==> src/rtl/watch_pkg.sv <==
// Shared watch definitions: button count and the bit position of each button.
package watch_pkg;

  localparam int unsigned N_BTN     = 5;

  localparam int unsigned BTN_MODE  = 0;
  localparam int unsigned BTN_SET   = 1;
  localparam int unsigned BTN_INC   = 2;
  localparam int unsigned BTN_DEC   = 3;
  localparam int unsigned BTN_LIGHT = 4;

  function automatic int unsigned max_u(input int unsigned a, input int unsigned b);
    return (a > b) ? a : b;
  endfunction

endpackage

==> src/rtl/button_conditioner_if.sv <==
// Button bundle: raw inputs from the pads, conditioned level and press pulses back out.
// The slave modport is the conditioner; the master modport is whoever drives the pads.
interface button_conditioner_if #(
  parameter int unsigned Width = watch_pkg::N_BTN
);

  logic [Width-1:0] btn_raw;
  logic [Width-1:0] btn_level;
  logic [Width-1:0] btn_press;

  modport master (
    output btn_raw,
    input  btn_level,
    input  btn_press
  );

  modport slave (
    input  btn_raw,
    output btn_level,
    output btn_press
  );

endinterface

==> src/rtl/btn_debounce.sv <==
// Single-button conditioner: two-flop synchroniser, debounce counter, clean level and a
// one-cycle pulse in the cycle the level first reads 1.
module btn_debounce #(
  parameter int unsigned DEBOUNCE_CYCLES = 20000
) (
  input  logic clk,
  input  logic rst,
  input  logic raw_i,
  output logic level_o,
  output logic press_o
);

  localparam int unsigned    CntW    = (DEBOUNCE_CYCLES > 2) ? $clog2(DEBOUNCE_CYCLES) : 1;
  localparam logic [CntW-1:0] CntLast = CntW'(DEBOUNCE_CYCLES - 1);

  logic            sync1_d, sync1_q;
  logic            sync2_d, sync2_q;
  logic [CntW-1:0] cnt_d, cnt_q;
  logic            level_d, level_q;
  logic            press_d, press_q;

  // Next state: the counter only runs while the synchronised input disagrees with the level,
  // so any excursion shorter than DEBOUNCE_CYCLES restarts it from zero.
  always_comb begin
    sync1_d = raw_i;
    sync2_d = sync1_q;
    level_d = level_q;
    press_d = 1'b0;
    cnt_d   = '0;
    if (sync2_q != level_q) begin
      if (cnt_q == CntLast) begin
        level_d = sync2_q;
        press_d = sync2_q;
      end else begin
        cnt_d = cnt_q + CntW'(1);
      end
    end
  end

  // State registers, all cleared by the asynchronous reset.
  always_ff @(posedge clk or negedge rst) begin
    if (!rst) begin
      sync1_q <= 1'b0;
      sync2_q <= 1'b0;
      cnt_q   <= '0;
      level_q <= 1'b0;
      press_q <= 1'b0;
    end else begin
      sync1_q <= sync1_d;
      sync2_q <= sync2_d;
      cnt_q   <= cnt_d;
      level_q <= level_d;
      press_q <= press_d;
    end
  end

  assign level_o = level_q;
  assign press_o = press_q;

endmodule

==> src/rtl/button_conditioner.sv <==
// Front end for the raw watch buttons: one btn_debounce per button, plus optional
// auto-repeat for selected buttons when BTN_AUTOREPEAT_EN is defined.
module button_conditioner #(
  parameter int unsigned N_BTN           = watch_pkg::N_BTN,
  parameter int unsigned DEBOUNCE_CYCLES = 20000,
  parameter int unsigned REPEAT_DELAY    = 1500000,
  parameter int unsigned REPEAT_PERIOD   = 250000,
  parameter int unsigned REPEAT_MASK     = 32'b01100
) (
  input  logic                 clk,
  input  logic                 rst,
  button_conditioner_if.slave  btn
);

  // Elaboration-time sanity checks on the configuration.
  if (DEBOUNCE_CYCLES < 2) begin : g_chk_debounce
    $error("button_conditioner: DEBOUNCE_CYCLES must be at least 2");
  end
  if ((REPEAT_MASK >> N_BTN) != 0 || REPEAT_DELAY == 0 || REPEAT_PERIOD == 0) begin : g_chk_repeat
    $error("button_conditioner: bad auto-repeat configuration");
  end

  logic [N_BTN-1:0] level;
  logic [N_BTN-1:0] deb_press;

  for (genvar i = 0; i < N_BTN; i++) begin : g_btn
    btn_debounce #(
      .DEBOUNCE_CYCLES (DEBOUNCE_CYCLES)
    ) u_debounce (
      .clk     (clk),
      .rst     (rst),
      .raw_i   (btn.btn_raw[i]),
      .level_o (level[i]),
      .press_o (deb_press[i])
    );
  end

  assign btn.btn_level = level;

`ifdef BTN_AUTOREPEAT_EN
  localparam int unsigned RepMax  = watch_pkg::max_u(REPEAT_DELAY, REPEAT_PERIOD);
  localparam int unsigned RepCntW = (RepMax > 2) ? $clog2(RepMax) : 1;
  localparam logic [N_BTN-1:0]   RepMask    = N_BTN'(REPEAT_MASK);
  localparam logic [RepCntW-1:0] DelayLast  = RepCntW'(REPEAT_DELAY - 1);
  localparam logic [RepCntW-1:0] PeriodLast = RepCntW'(REPEAT_PERIOD - 1);

  logic [N_BTN-1:0][RepCntW-1:0] rep_cnt_d, rep_cnt_q;
  logic [N_BTN-1:0]              rep_first_d, rep_first_q;
  logic [N_BTN-1:0]              rep_pulse_d, rep_pulse_q;

  // Repeat timing: the counter starts at 0 in the press-pulse cycle and counts while held;
  // rep_first_q selects the initial delay versus the steady repeat period.
  always_comb begin
    rep_cnt_d   = '0;
    rep_first_d = '0;
    rep_pulse_d = '0;
    for (int i = 0; i < int'(N_BTN); i++) begin
      if (RepMask[i] && level[i]) begin
        if (rep_cnt_q[i] == (rep_first_q[i] ? PeriodLast : DelayLast)) begin
          rep_pulse_d[i] = 1'b1;
          rep_first_d[i] = 1'b1;
        end else begin
          rep_cnt_d[i]   = rep_cnt_q[i] + RepCntW'(1);
          rep_first_d[i] = rep_first_q[i];
        end
      end
    end
  end

  // Repeat state registers.
  always_ff @(posedge clk or negedge rst) begin
    if (!rst) begin
      rep_cnt_q   <= '0;
      rep_first_q <= '0;
      rep_pulse_q <= '0;
    end else begin
      rep_cnt_q   <= rep_cnt_d;
      rep_first_q <= rep_first_d;
      rep_pulse_q <= rep_pulse_d;
    end
  end

  // Gate with level so a repeat that lines up with the release cycle is dropped.
  assign btn.btn_press = deb_press | (rep_pulse_q & level);
`else
  assign btn.btn_press = deb_press;
`endif

endmodule
==> src/flat_wrapper.sv <==
// flat-port wrapper written by rule: the top's interface ports become plain ports
module button_conditioner_flat 
#(
  parameter int unsigned N_BTN           = watch_pkg::N_BTN,
  parameter int unsigned DEBOUNCE_CYCLES = 20000,
  parameter int unsigned REPEAT_DELAY    = 1500000,
  parameter int unsigned REPEAT_PERIOD   = 250000,
  parameter int unsigned REPEAT_MASK     = 32'b01100
)
  (clk, rst, btn_btn_raw, btn_btn_level, btn_btn_press);
  button_conditioner_if btn_i ();
  input  logic clk;
  input  logic rst;
  input wire logic [$bits(btn_i.btn_raw)-1:0] btn_btn_raw;
  output wire logic [$bits(btn_i.btn_level)-1:0] btn_btn_level;
  output wire logic [$bits(btn_i.btn_press)-1:0] btn_btn_press;
  assign btn_i.btn_raw = btn_btn_raw;
  assign btn_btn_level = btn_i.btn_level;
  assign btn_btn_press = btn_i.btn_press;
  button_conditioner #(.N_BTN(N_BTN), .DEBOUNCE_CYCLES(DEBOUNCE_CYCLES), .REPEAT_DELAY(REPEAT_DELAY), .REPEAT_PERIOD(REPEAT_PERIOD), .REPEAT_MASK(REPEAT_MASK)) u_core (.clk(clk), .rst(rst), .btn(btn_i));
endmodule
==> config.mk <==
export PLATFORM = asap7
export DESIGN_NAME = button_conditioner_flat
export DESIGN_NICKNAME = d
export VERILOG_FILES = /design/src/rtl/watch_pkg.sv /design/src/rtl/button_conditioner_if.sv /design/src/rtl/btn_debounce.sv /design/src/rtl/button_conditioner.sv /design/src/flat_wrapper.sv
export SDC_FILE = /design/constraint.sdc
export NUM_CORES = 1
export LEC_CHECK = 0
export BUFFER_PORTS_ARGS = -buffer_cell BUFx2_ASAP7_75t_R
export CAP_MARGIN = 15
export CORE_ASPECT_RATIO = 0.8
export CORE_MARGIN = 1
export CORE_UTILIZATION = 56
export CORNER = TC
export CTS_CLUSTER_SIZE = 30
export DETAILED_ROUTE_END_ITERATION = 8
export PLACE_DENSITY = 0.78
export SYNTH_ARGS = -nofsm -noshare
export SYNTH_HDL_FRONTEND = slang
export SYNTH_SLANG_ARGS = --single-unit
==> constraint.sdc <==
# times in ps, capacitances in fF
create_clock -name clk -period 270 [get_ports clk]
set_input_delay 0 -clock clk [delete_from_list [all_inputs] [get_ports clk]]
set_output_delay 0 -clock clk [all_outputs]
set_load 1 [all_outputs]
======== Word-level counts from Yosys, hierarchy flattened ========
Index checks and enable logic that the tools add are counted.
operators by class
  add/subtract/negate cells ............... 5
  equal/unequal tests ..................... 10
  muxes and demuxes ....................... 20
  reduce and logical (&&, ||, !) cells .... 5
operators by type and width
  kind                                            count
  2-to-1 mux 15 bit                               10
  adder 15 x 1 -> 15 bit (second input constant)  5
  == test 15 bit (second input constant)          5
  2-to-1 mux 1 bit                                10
  AND reduction 2 bit                             5
  != test 1 bit                                   5
storage, ports and cells
  bits in registers ....................... 95
  input port bits ......................... 7
  word-level logic and storage cells ...... 65

======== Longest topological paths before layout ========
Gate-level depths: netlist of the first run.
  depth in word-level cells ............... 3
  gate-level depth with buffers ........... 6

======== Modules after synthesis ========
From an unflattened synthesis of the first run, not the netlist that was laid out.
second synthesis, totals
  cells, all modules ...................... 390
  area total of the unflattened synthesis .. 64.079 um^2
by module, submodules not included
  module        instances  cells each  area an instance (um^2)  seq. area each (um^2)
  btn_debounce  5          78          12.816                   7.203

======== Least setup slack after synthesis of the first run ========
OpenSTA, ideal clock, no wires.
  path kind ............................... reg-to-reg
  start point ............................. register u_core.g_btn[2].u_debounce.cnt_q[0]
  end point ............................... register u_core.g_btn[2].u_debounce.cnt_q[9]
  library setup time ...................... 18.5 ps
  arrival ................................. 270.7 ps
  data required time ...................... 251.5 ps
  slack ................................... -19.2 ps
  stages on the path, launching flop included .. 7
  clock period less this slack ............ 289.2 ps
  cells stage by stage .................... DFFASRHQNx1 OR5x1 BUFx3 OR5x1 BUFx6f XOR2x2 AND2x4
between the ends
  word-level cells in the longest chain between the ends .. 3
RTL lines
  element                                                   line                                    text
  start, declared                                           btn_debounce.sv:18                      logic [CntW-1:0] cnt_d, cnt_q;
  start signal, assigned                                    btn_debounce.sv:51                      cnt_q <= cnt_d;
  adder 15 x 1 -> 15 bit or == test 15 bit (tied branches)  btn_debounce.sv:35, btn_debounce.sv:31
  2-to-1 mux 15 bit *                                       btn_debounce.sv:31                      if (cnt_q == CntLast) begin
  2-to-1 mux 15 bit *                                       btn_debounce.sv:30                      if (sync2_q != level_q) begin
  via u_core.g_btn[2].u_debounce.cnt_d[9]                   btn_debounce.sv:18
The timed path passes the listed nets; every way through them passes the cells marked *.
A chain may end at the register's enable or synchronous reset.

======== Worst setup path after layout of the first run ========
  start point ............................. register u_core.g_btn[2].u_debounce.cnt_q[4]
  end point ............................... register u_core.g_btn[2].u_debounce.cnt_q[5]
The elaborated chain is that of the path after synthesis.

==> metrics.md, run 1 <==
| Metric | Value |
|---|---|
| Router iterations before antenna repair | 4 |
| Clock sinks | 95 |
| H-tree level count | 3 |
| LEAKAGE | 0.0599 uW |
| Post-Syn Instances | 435 |
| CTS Buf Count | 9 |
| Post-DR wirelength/cell | 1.61 um |
| Nets | 623 |
| Root Driver | BUFx4 |
| Initial Util | 0.567 |
| Final WS setup | 6.03 ps |
| Maximum vdd drop | 0.00287 V |
| M4 WL post-DR | 87 um |
| DR DRC count | 0 |
| WL M2 | 415 um |
| Synth warn | 1 |
| Core area | 119 um2 |
| Fill cells | 621 |
| Max Slew Vio Count | 0 |
| DP Wirelength | 805 um |
| Top cells by count, synth | 95 x DFFASRHQNx1, 53 x AND3x1, 41 x INVx1 |
| Via count | 4624 |
| Critical Path Source Type | flip-flop |
| DIE HEIGHT | 11.8 um |
| Final setup violation count | 0 |
| Die Wd | 14.3 um |
| Die area | 169 um2 |
| Number of library cell types mapped by synthesis | 25 |
| Placed insts | 644 |
| Fraction of registers with async set/reset | 1.00 |
| Fin cells | 692 |
| Buffers on Ports | 16 |
| 1st-iter DRT viols | 109 |
| Post-synth top area share | 0.533 |
| Seq. cell area | 36.0 um2 |
| Power Dens Cells | 6540 nW/um2 |
| Final Hold Fails | 0 |
| Max_cap viols | 0 |
| Share of layout cells above drive strength 1 | 0.295 |
| Synth top area cells | DFFASRHQNx1 53%, AND3x1 6.9%, OAI21x1 4.8% |
| Setup CP Type | flip-flop to flip-flop |
| Most used DFF post-synth | DFFASRHQNx1 |
| Worst Path Max Fanout | 5 |
| Diode count | 0 |
| Area leader, netlist | DFFASRHQNx1 |
| Fin crit period | 264 ps |
| Crit. End Element | flip-flop |
| Crit path required time | 330 ps |
| Area Overhead vs Synth | 21.0% |
| Final wirelength | 1110 um |
| WP data arrival | 324 ps |
| M3 wire len | 594 um |
| Largest net degree at the start of global routing | 54 |
| Io pins | 17 |
| Setup_tns | 0 ps |
| Worst-margin pin slew | 185 ps |
| #FFs+latches synth | 95 |
| Pre-CTS WS | -3.00 ps |
| HP Class | input pin to flip-flop |
| Clk buf depth | 2 |
| First-pass GRT wire length | 1880 um |
| CTS tree | done |
| Vias in the first global route | 4339 |
| Number of nets with antenna violations after detailed routing | 0 |
| Footprint of the multi-input gates | 27.9 um2 |
| Clk slew on worst S/H paths | 26 ps |
| Seq/Total Area, Yosys | 0.533 |
| Count leader, synth | DFFASRHQNx1 |
| RSZ-0062 raised after global routing | no |
| Worst slew margin | 0.423 |
| Grt total ovfl | 0 |
| Total Routing Usage GR | 0.0830 |
| Avg Cell Area, Syn | 0.155 um2 |
| Status | complete, no violations |
| Max Fclk | 3790 MHz |
| Post-DR vias/cell | 6.68 |
| RD Place Congestion | 0.556 |
| Final cycle utilization of the critical path | 0.978 |
| Worst Clk Skew | 4.59 ps |
| Hold slack | 2.34 ps |
| FP Rows | 36 |
| Cell Area, Synth | 67.6 um2 |
| Worst skew pair latency | 65 ps |
-- placed cells by master, fill, tap and decap left out, types with 21 or more instances in the layout --
cell         synthesis  layout
DFFASRHQNx1         95      95
TIEHIx1              1      95
AND3x1              53      53
BUFx3                4      52
BUFx2               19      46
INVx1               41      41
NAND2x1             37      37
OR3x1               31      31
OAI21x1             28      28
OR4x1               21      21
-- power breakdown --
group,switching (uW),internal (uW)
logic,36.2,26.9
registers,4.79,251
clock network,132,84.7
-- registers in the layout (all words and copies together), names as in the netlist --
register / cells
u_core.g_btn.u_debounce.sync1_q: 5
u_core.g_btn.u_debounce.level_o: 5
u_core.g_btn.u_debounce.sync2_q: 5
u_core.g_btn.u_debounce.press_o: 5
u_core.g_btn.u_debounce.cnt_q: 75
-- path summary, 6_finish.rpt --
path | from | end | slack [ps] | depth (start not counted)
max reg2reg | u_core.g_btn[2].u_debounce.cnt_q[4] | u_core.g_btn[2].u_debounce.cnt_q[5] | 6 | 6
min in group asynchronous | rst | u_core.g_btn[0].u_debounce.cnt_q[0] | 7 | 6
min | btn_btn_raw[1] | u_core.g_btn[1].u_debounce.sync1_q | 2 | 5
max | u_core.g_btn[2].u_debounce.cnt_q[4] | u_core.g_btn[2].u_debounce.cnt_q[5] | 6 | 6
min reg2reg | u_core.g_btn[4].u_debounce.sync1_q | u_core.g_btn[4].u_debounce.sync2_q | 46 | 1
max in group asynchronous | rst | u_core.g_btn[2].u_debounce.press_o | 199 | 5
-- what timing repair did --
item	CTS	global route
pin swaps	1	4
gates resized for setup	0	0
setup endpoints to repair	5	6
hold endpoints to repair	47	1
cloned	0	0
hold buffers	28	1
setup buffers	1	3
-- through the flow --
stage | cell area, um2 | total power [uW] | util
floorplan | 71.7 | 297 | -
global placement | 77.8 | 317 | 0.653
detailed placement | 77.8 | 318 | 0.653
CTS | 81.4 | 536 | 0.683
global route | 81.8 | 554 | 0.687
finish | 81.8 | 535 | 0.687
-- final cells by class --
| class | instances | share of cell area |
|---|---|---|
| sequential | 95 | 0.440 |
| multi-input combinational | 274 | 0.341 |
| timing repair buffer | 100 | 0.103 |
| tie | 95 | 0.0508 |
| tap | 72 | 0.0257 |
| inverter | 41 | 0.0219 |
| clock buffer | 12 | 0.0151 |
| clock inverter | 3 | 0.00285 |
-- logic make-up (layout without fill, tap and decap cells) --
group	count (synthesis)	count (layout)	share of synthesized area
simple gates	207	207	0.287
flops	95	95	0.533
buf+inv	65	156	0.0543
compound gates	48	48	0.0804
xor+xnor	19	19	0.0451
other cells	1	95	0.000647
-- critical path: stages, from the launching register on --
cell and delay [ps]:
DFFASRHQNx1 64, OR5x1 62, BUFx6f 26, OR4x1 38
OA21x2 31, BUFx6f 19, AND2x2 19
-- layer usage --
metal,GRT usage,vias up,part of all wire
M4,0.0212,20,0.078
M6,0,0,0
M3,0.183,244,0.53
M1,-,1754,-
M2,0.184,2606,0.37
M5,0.0161,0,0.014
M7,0,-,0
(Power assumes the default switching activity.)
==> inputs of run 2 (changes only) <==
--- a/config.mk
+++ b/config.mk
@@ -14,6 +14,9 @@
 export CTS_CLUSTER_SIZE = 30
 export DETAILED_ROUTE_END_ITERATION = 8
 export PLACE_DENSITY = 0.78
+export SKIP_LAST_GASP = 1
 export SYNTH_ARGS = -nofsm -noshare
 export SYNTH_HDL_FRONTEND = slang
+export SYNTH_HIERARCHICAL = 1
+export SYNTH_MINIMUM_KEEP_SIZE = 0
 export SYNTH_SLANG_ARGS = --single-unit
==> run 2 against run 1 <==
  * Final area fell by 3.3%
  * Via count shrank 9.0%
  * Hold slack better by 9.7 ps
  * Synthesized area fell by 5.2%
  * Global-route usage decreased by 0.27 points
  * Routed wire length is 11% lower
  * Clock skew rose by 0.19 ps
  * Setup slack got worse by 0.17 ps
  * Combinational power hardly changed
  * First-iteration DRC count shrank 45%
  * Non-clock buffer count fell by 3
  * Largest cell class unchanged
==> metrics.md, run 2 <==
| Metric | Value |
|---|---|
| DIE HEIGHT | 11.6 um (-2.2%) |
| Initial Util | 0.571 (+0.00336) |
| Worst-margin pin slew | 196 ps (+11.5 ps) |
| Fraction of registers with async set/reset | 1.00 (unchanged) |
| RSZ-0062 raised after global routing | no |
| Seq. cell area | 36.0 um2 (unchanged) |
| Core area | 112 um2 (-5.8%) |
| Final cycle utilization of the critical path | 0.978 (about the same) |
| Max Slew Vio Count | 0 (unchanged) |
| Top cells by count, synth | 95 x DFFASRHQNx1, 50 x AND3x1, 35 x NAND2x1 |
| Most frequent cells in the layout | 95 x DFFASRHQNx1, 95 x TIEHIx1, 51 x BUFx3 |
| Top reg by flops | u_core/g_btn.u_debounce/cnt_q |
| Reg2reg path depth | 4 (-2) |
| Fin crit period | 264 ps (+0.167 ps) |
| Design area | 79.1 um2 (-3.3%) |
| Final Hold Fails | 0 (unchanged) |
| Clk buf depth | 2 (unchanged) |
| Seq/Total Area, Yosys | 0.562 (+0.0293) |
| Number of nets with antenna violations after detailed routing | 0 (unchanged) |
| Setup CP Type | flip-flop to flip-flop |
| Number of library cell types mapped by synthesis | 21 (-16%) |
| Most used DFF post-synth | DFFASRHQNx1 |
| HP Class | input pin to asynchronous set/reset pin |
| Die Wd | 14.0 um (-2.3%) |
| Router iterations before antenna repair | 4 (unchanged) |
| RD Place Congestion | 0.509 (-8.4%) |
| Post-Syn Instances | 390 (-10%) |
| Hold slack | 12.1 ps (+9.74 ps) |
| Avg Cell Area, Syn | 0.164 um2 (+5.7%) |
| Worst Path Max Fanout | 8 (+3) |
| Synth warn | 38 (+37) |
| Synth top area cells | DFFASRHQNx1 56%, AND3x1 6.8%, XOR2x2 5.0% |
| FP Rows | 35 (-2.8%) |
| Worst Clk Skew | 4.78 ps (+0.187 ps) |
| Critical path startpoint | u_core/g_btn[3].u_debounce/cnt_q[1] |
| Worst skew pair latency | 65 ps (about the same) |
| Post-DR wirelength/cell | 1.51 um (-6.3%) |
| DR DRC count | 0 (unchanged) |
| H-tree level count | 3 (unchanged) |
| First-pass GRT wire length | 1720 um (-8.8%) |
| 1st-iter DRT viols | 60 (-45%) |
| Placed Area | 74.7 um2 (-4.0%) |
| Clk slew on worst S/H paths | 27 ps (about the same) |
| Total Routing Usage GR | 0.0803 (-0.00267) |
| Post-DR vias/cell | 6.40 (-4.3%) |
| Pwr Total | 570 uW (+6.4%) |
| Diode count | 0 (unchanged) |
| Top layer in use | M5 |
| Critical Path Source Type | flip-flop |
| Vias in the first global route | 3870 (-11%) |
| Final wirelength | 992 um (-11%) |
| Largest net degree at the start of global routing | 45 (-17%) |
| M4 WL post-DR | 90 um (+3.4%) |
| Max Fclk | 3790 MHz (about the same) |
| #FFs+latches synth | 95 (unchanged) |
| Footprint of the multi-input gates | 25.8 um2 (-7.3%) |
| Crit. End Element | flip-flop |
| Crit path required time | 319 ps (-11 ps) |
| Die area | 161 um2 (-4.4%) |
| Max reg flops | 75 (unchanged) |
| Power Dens Cells | 7200 nW/um2 (+10%) |
| Max_cap viols | 0 (unchanged) |
| Area leader, netlist | DFFASRHQNx1 |
| Status | complete, no violations |
| Cell Area, Synth | 64.1 um2 (-5.2%) |
| Clock sinks | 95 (unchanged) |
| Share of layout cells above drive strength 1 | 0.323 (+0.0280) |
| Count leader, synth | DFFASRHQNx1 |
| Final setup violation count | 0 (unchanged) |
| Maximum vdd drop | 0.00280 V (-2.5%) |
| WL M2 | 378 um (-8.9%) |
| CTS tree | done |
| Area Overhead vs Synth | 23.4% |
| LEAKAGE | 0.0583 uW (-2.6%) |
| WP data arrival | 313 ps (-11 ps) |
| Setup_tns | 0 ps (unchanged) |
| DP Wirelength | 719 um (-11%) |
| Post-synth top area share | 0.562 (+0.0293) |
| Root Driver | BUFx4 |
| Buffers on Ports | 16 (unchanged) |
| CTS Buf Count | 9 (unchanged) |
| Via count | 4208 (-9.0%) |
| M3 wire len | 503 um (-15%) |
| Worst slew margin | 0.387 (-0.0359) |
| R2R Path Start | u_core/g_btn[3].u_debounce/cnt_q[1] |
| Io pins | 17 (unchanged) |
| Grt total ovfl | 0 (unchanged) |
| Nets | 590 (-5.3%) |
| Fill cells | 599 (-3.5%) |
[run 2: cell types whose count changed in the layout (fill, tap and decap cells not counted), moves of 9 or more]
cell / before / now
OR4x2: 0 / 10
OR4x1: 21 / 10
OR2x2: 14 / 5
OR5x1: 13 / 3
INVx1: 41 / 30
[run 2: power breakdown]
part	internal (uW)	switching (uW)	total, uW
sequential	250	4.06	255
combinational	26.4	36.9	63.4
clock	113	139	252
total	390	180	570
[run 2: metal layers]
| metal | track usage | vias up |
|---|---|---|
| M1 | - | 1624 |
| M2 | 0.192 | 2349 |
| M3 | 0.160 | 214 |
| M4 | 0.0244 | 21 |
| M5 | 0.0191 | 0 |
| M6 | 0 | 0 |
| M7 | 0 | - |
[run 2: layout make-up]
| class | count | share of cell area |
|---|---|---|
| Tap cell | 70 | 0.0258 |
| Inverter | 30 | 0.0166 |
| Timing Repair Buffer | 97 | 0.0997 |
| Clock buffer | 13 | 0.0199 |
| Multi-Input combinational cell | 255 | 0.327 |
| Clock inverter | 3 | 0.00350 |
| Sequential cell | 95 | 0.455 |
| Tie cell | 95 | 0.0525 |
[run 2: cell families after synthesis]
kind of cell | count (synthesis) | synth area share
and+or+nand+nor | 190 | 0.274
DFF | 95 | 0.562
other | 5 | 0.00341
buffers and inverters | 35 | 0.0319
AOI/OAI and AO/OA | 45 | 0.0785
xor gates and xnor gates | 20 | 0.0501
[run 2: per-stage QoR]
step / worst slack (ps) / util / std cells
finish: 5.86 / 0.705 / 658
detailed placement: 3.03 / 0.665 / 608
global route: 1.58 / 0.705 / 658
global placement: 6.98 / 0.665 / 608
floorplan: 4.40 / - / 480
CTS: 2.19 / 0.702 / 655
[run 2: path summary, 6_finish.rpt]
path	to	slack, ps
worst min register to register	u_core/g_btn[4].u_debounce/sync2_q	44
worst min-delay path	u_core/g_btn[0].u_debounce/level_o	12
worst max register to register	u_core/g_btn[3].u_debounce/cnt_q[11]	6
min in group clk	u_core/g_btn[0].u_debounce/sync1_q	17
max in group asynchronous	u_core/g_btn[2].u_debounce/cnt_q[14]	198
worst max-delay path	u_core/g_btn[3].u_debounce/cnt_q[11]	6
[run 2: critical path, cell delays in order, from the launching register on]
cell         delay [ps]
DFFASRHQNx1          64
OR5x2                74
OR4x1                53
XOR2x2               38
AND2x2               19
[run 2: repair_timing]
action / 4_1_cts / 5_1_grt
setup buffers: 1 / 3
hold buffers: 30 / 0
pin swaps: 1 / 2
setup endpoints to repair: 1 / 4
endpoints found under the hold margin: 49 / 0
gates resized for setup: 0 / 2
==> inputs of run 3 (changes only) <==
--- a/config.mk
+++ b/config.mk
@@ -14,6 +14,7 @@
 export CTS_CLUSTER_SIZE = 30
 export DETAILED_ROUTE_END_ITERATION = 8
 export PLACE_DENSITY = 0.78
+export RECOVER_POWER = 25
 export SKIP_LAST_GASP = 1
 export SYNTH_ARGS = -nofsm -noshare
 export SYNTH_HDL_FRONTEND = slang
==> run 3 against run 2 <==
  * Setup slack stayed put
  * Clock power hardly changed
  * Die area unchanged
  * Routed wire length did not move
  * Combinational power fell by 0.9%
  * Critical path type unchanged
  * Fmax unchanged
  * Sequential power is essentially flat
==> metrics.md, run 3 (synthesis gave the netlist of run 2 again) <==
| Metric | Value |
|---|---|
| Status | complete, no violations |
| LEAKAGE | 0.0581 uW (-0.35%) |
| Critical Path Source Type | flip-flop |
| Worst path slowest cell | OR5x2 |
| Number of nets with antenna violations after detailed routing | 0 (unchanged) |
| Crit path capture | u_core/g_btn[3].u_debounce/cnt_q[11] |
| DR DRC count | 0 (unchanged) |
| CTS Buf Count | 9 (unchanged) |
| Setup CP Type | flip-flop to flip-flop |
| Final setup violation count | 0 (unchanged) |
| RR Endpoint | u_core/g_btn[3].u_debounce/cnt_q[11] |
| Final cycle utilization of the critical path | 0.978 (unchanged) |
| Nets | 590 (unchanged) |
| First-pass GRT wire length | 1720 um (unchanged) |
| Crit path required time | 319 ps (about the same) |
| R2r setup slk | 6 ps (about the same) |
| Final Hold Fails | 0 (unchanged) |
| WP data arrival | 313 ps (about the same) |
| Die area | 161 um2 (unchanged) |
| Worst Clk Skew | 4.78 ps (-0.00146 ps) |
| 1st-iter DRT viols | 60 (unchanged) |
| Post-DR vias/cell | 6.39 (about the same) |
| Cell chain of the critical path | OR5x2 -> OR4x1 -> XOR2x2 -> AND2x2 |
| Max reg flops | 75 (unchanged) |
| Via count | 4204 (-0.095%) |
| Router iterations before antenna repair | 4 (unchanged) |
| Post-layout util | 0.704 (-0.000909) |
| Buffers on Ports | 16 (unchanged) |
| Max Fclk | 3790 MHz (unchanged) |
| CTS tree | done |
| Setup_tns | 0 ps (unchanged) |
| Largest net degree at the start of global routing | 45 (unchanged) |
| Vias in the first global route | 3870 (unchanged) |
| R2R Path Start | u_core/g_btn[3].u_debounce/cnt_q[1] |
| Root Driver | BUFx4 |
| Most frequent cells in the layout | 95 x DFFASRHQNx1, 95 x TIEHIx1, 50 x AND3x1 |
| Critical path's top delay family | simple AND/OR/NAND/NOR gates |
| Reg2reg path depth | 4 (unchanged) |
| Share of layout cells above drive strength 1 | 0.323 (unchanged) |
| FP Rows | 35 (unchanged) |
| Bufs and invs on worst path | 0 (unchanged) |
| Worst skew pair latency | 65 ps (about the same) |
| Clk buf depth | 2 (unchanged) |
| Post-DR wirelength/cell | 1.51 um (unchanged) |
| H-tree level count | 3 (unchanged) |
| Final wirelength | 992 um (unchanged) |
| Initial Util | 0.571 (unchanged) |
| DIE HEIGHT | 11.6 um (unchanged) |
| Pre-CTS WS | 3.03 ps (unchanged) |
| Area Overhead vs Synth | 23.3% |
| Worst Path Max Fanout | 8 (unchanged) |
| Clock sinks | 95 (unchanged) |
| Fin crit period | 264 ps (unchanged) |
| Maximum vdd drop | 0.00280 V (about the same) |
| Worst-margin pin slew | 196 ps (+0.00276 ps) |
| Diode count | 0 (unchanged) |
| Fill cells | 603 (+0.67%) |
| Die Wd | 14.0 um (unchanged) |
| Worst slew margin | 0.387 (about the same) |
| Core area | 112 um2 (unchanged) |
| RSZ-0062 raised after global routing | no |
| HP Class | input pin to flip-flop |
| Power Dens Cells | 7200 nW/um2 (about the same) |
| Io pins | 17 (unchanged) |
| Total Routing Usage GR | 0.0803 (unchanged) |
| Worst stage delay on the critical path | 74 ps (about the same) |
| Clk slew on worst S/H paths | 26 ps (about the same) |
| Top reg by flops | u_core/g_btn.u_debounce/cnt_q |
| Worst path depth | 4 (unchanged) |
| Critical path startpoint | u_core/g_btn[3].u_debounce/cnt_q[1] |
| Placed insts | 608 (unchanged) |
| Grt total ovfl | 0 (unchanged) |
| Crit. End Element | flip-flop |
| Max Slew Vio Count | 0 (unchanged) |
| Max_cap viols | 0 (unchanged) |
| Fin cells | 658 (unchanged) |
| Placed Area | 74.7 um2 (unchanged) |
| Final WS setup | 5.86 ps (unchanged) |
| Design area | 79.0 um2 (-0.13%) |
| DP Wirelength | 719 um (unchanged) |
| RD Place Congestion | 0.509 (unchanged) |
[run 3: cell types whose count changed in the layout (fill, tap and decap cells not counted)]
| cell | before | now |
|---|---|---|
| BUFx6f | 1 | 0 |
| BUFx3 | 51 | 49 |
| BUFx2 | 46 | 49 |
[run 3: worst reg2reg max path: stages (launching register included)]
cell and delay [ps]:
DFFASRHQNx1 64, OR5x2 75, OR4x1 54, XOR2x2 38, AND2x2 19
[run 3: final cells by class]
| type | instances | area, um2 | share of cell area |
|---|---|---|---|
| Clock inverter | 3 | 0.277 | 0.00351 |
| Tie cell | 95 | 4.16 | 0.0526 |
| Inverter | 30 | 1.31 | 0.0166 |
| Timing Repair Buffer | 97 | 7.79 | 0.0986 |
| Sequential cell | 95 | 36.0 | 0.456 |
| Tap cell | 70 | 2.04 | 0.0258 |
| Multi-Input combinational cell | 255 | 25.8 | 0.327 |
| Clock buffer | 13 | 1.57 | 0.0199 |
[run 3: metal layers]
| metal | global-route usage | routed length [um] |
|---|---|---|
| M5 | 0.0191 | 19 |
| M2 | 0.192 | 378 |
| M7 | 0 | 0 |
| M6 | 0 | 0 |
| M3 | 0.160 | 503 |
| M4 | 0.0244 | 90 |
[run 3: how the worst min path moves through the flow]
stage               cells past startpoint  slack [ps]                             endpoint            from
floorplan                               0         -21  u_core/g_btn[0].u_debounce/cnt_q[0]             rst
global placement                        1           5   u_core/g_btn[2].u_debounce/sync1_q  btn_btn_raw[2]
detailed placement                      1           5   u_core/g_btn[2].u_debounce/sync1_q  btn_btn_raw[2]
CTS                                     6          14   u_core/g_btn[2].u_debounce/sync1_q  btn_btn_raw[2]
global route                            6          11   u_core/g_btn[3].u_debounce/sync1_q  btn_btn_raw[3]
finish                                  6          17   u_core/g_btn[0].u_debounce/sync1_q  btn_btn_raw[0]
[run 3: repair_timing]
item                                    CTS  global route
pin swaps                                 1             2
cloned                                    0             0
resized for setup                         0             2
hold buffers                             30             0
setup buffers                             1             3
endpoints found under the setup margin    1             4
hold endpoints to repair                 49             0
[run 3: where the power goes]
group | leakage (uW) | switching, uW | internal [uW]
Clock | 0.00233 | 139 | 113
Sequential | 0.0139 | 4.06 | 250
Combinational | 0.0418 | 36.8 | 25.9
[run 3: through the flow]
| step | hold WS (ps) | power [uW] |
|---|---|---|
| floorplan | -21.2 | 297 |
| global placement | 5.44 | 317 |
| detailed placement | 5.48 | 319 |
| CTS | 13.7 | 572 |
| global route | 10.8 | 590 |
| finish | 16.7 | 569 |
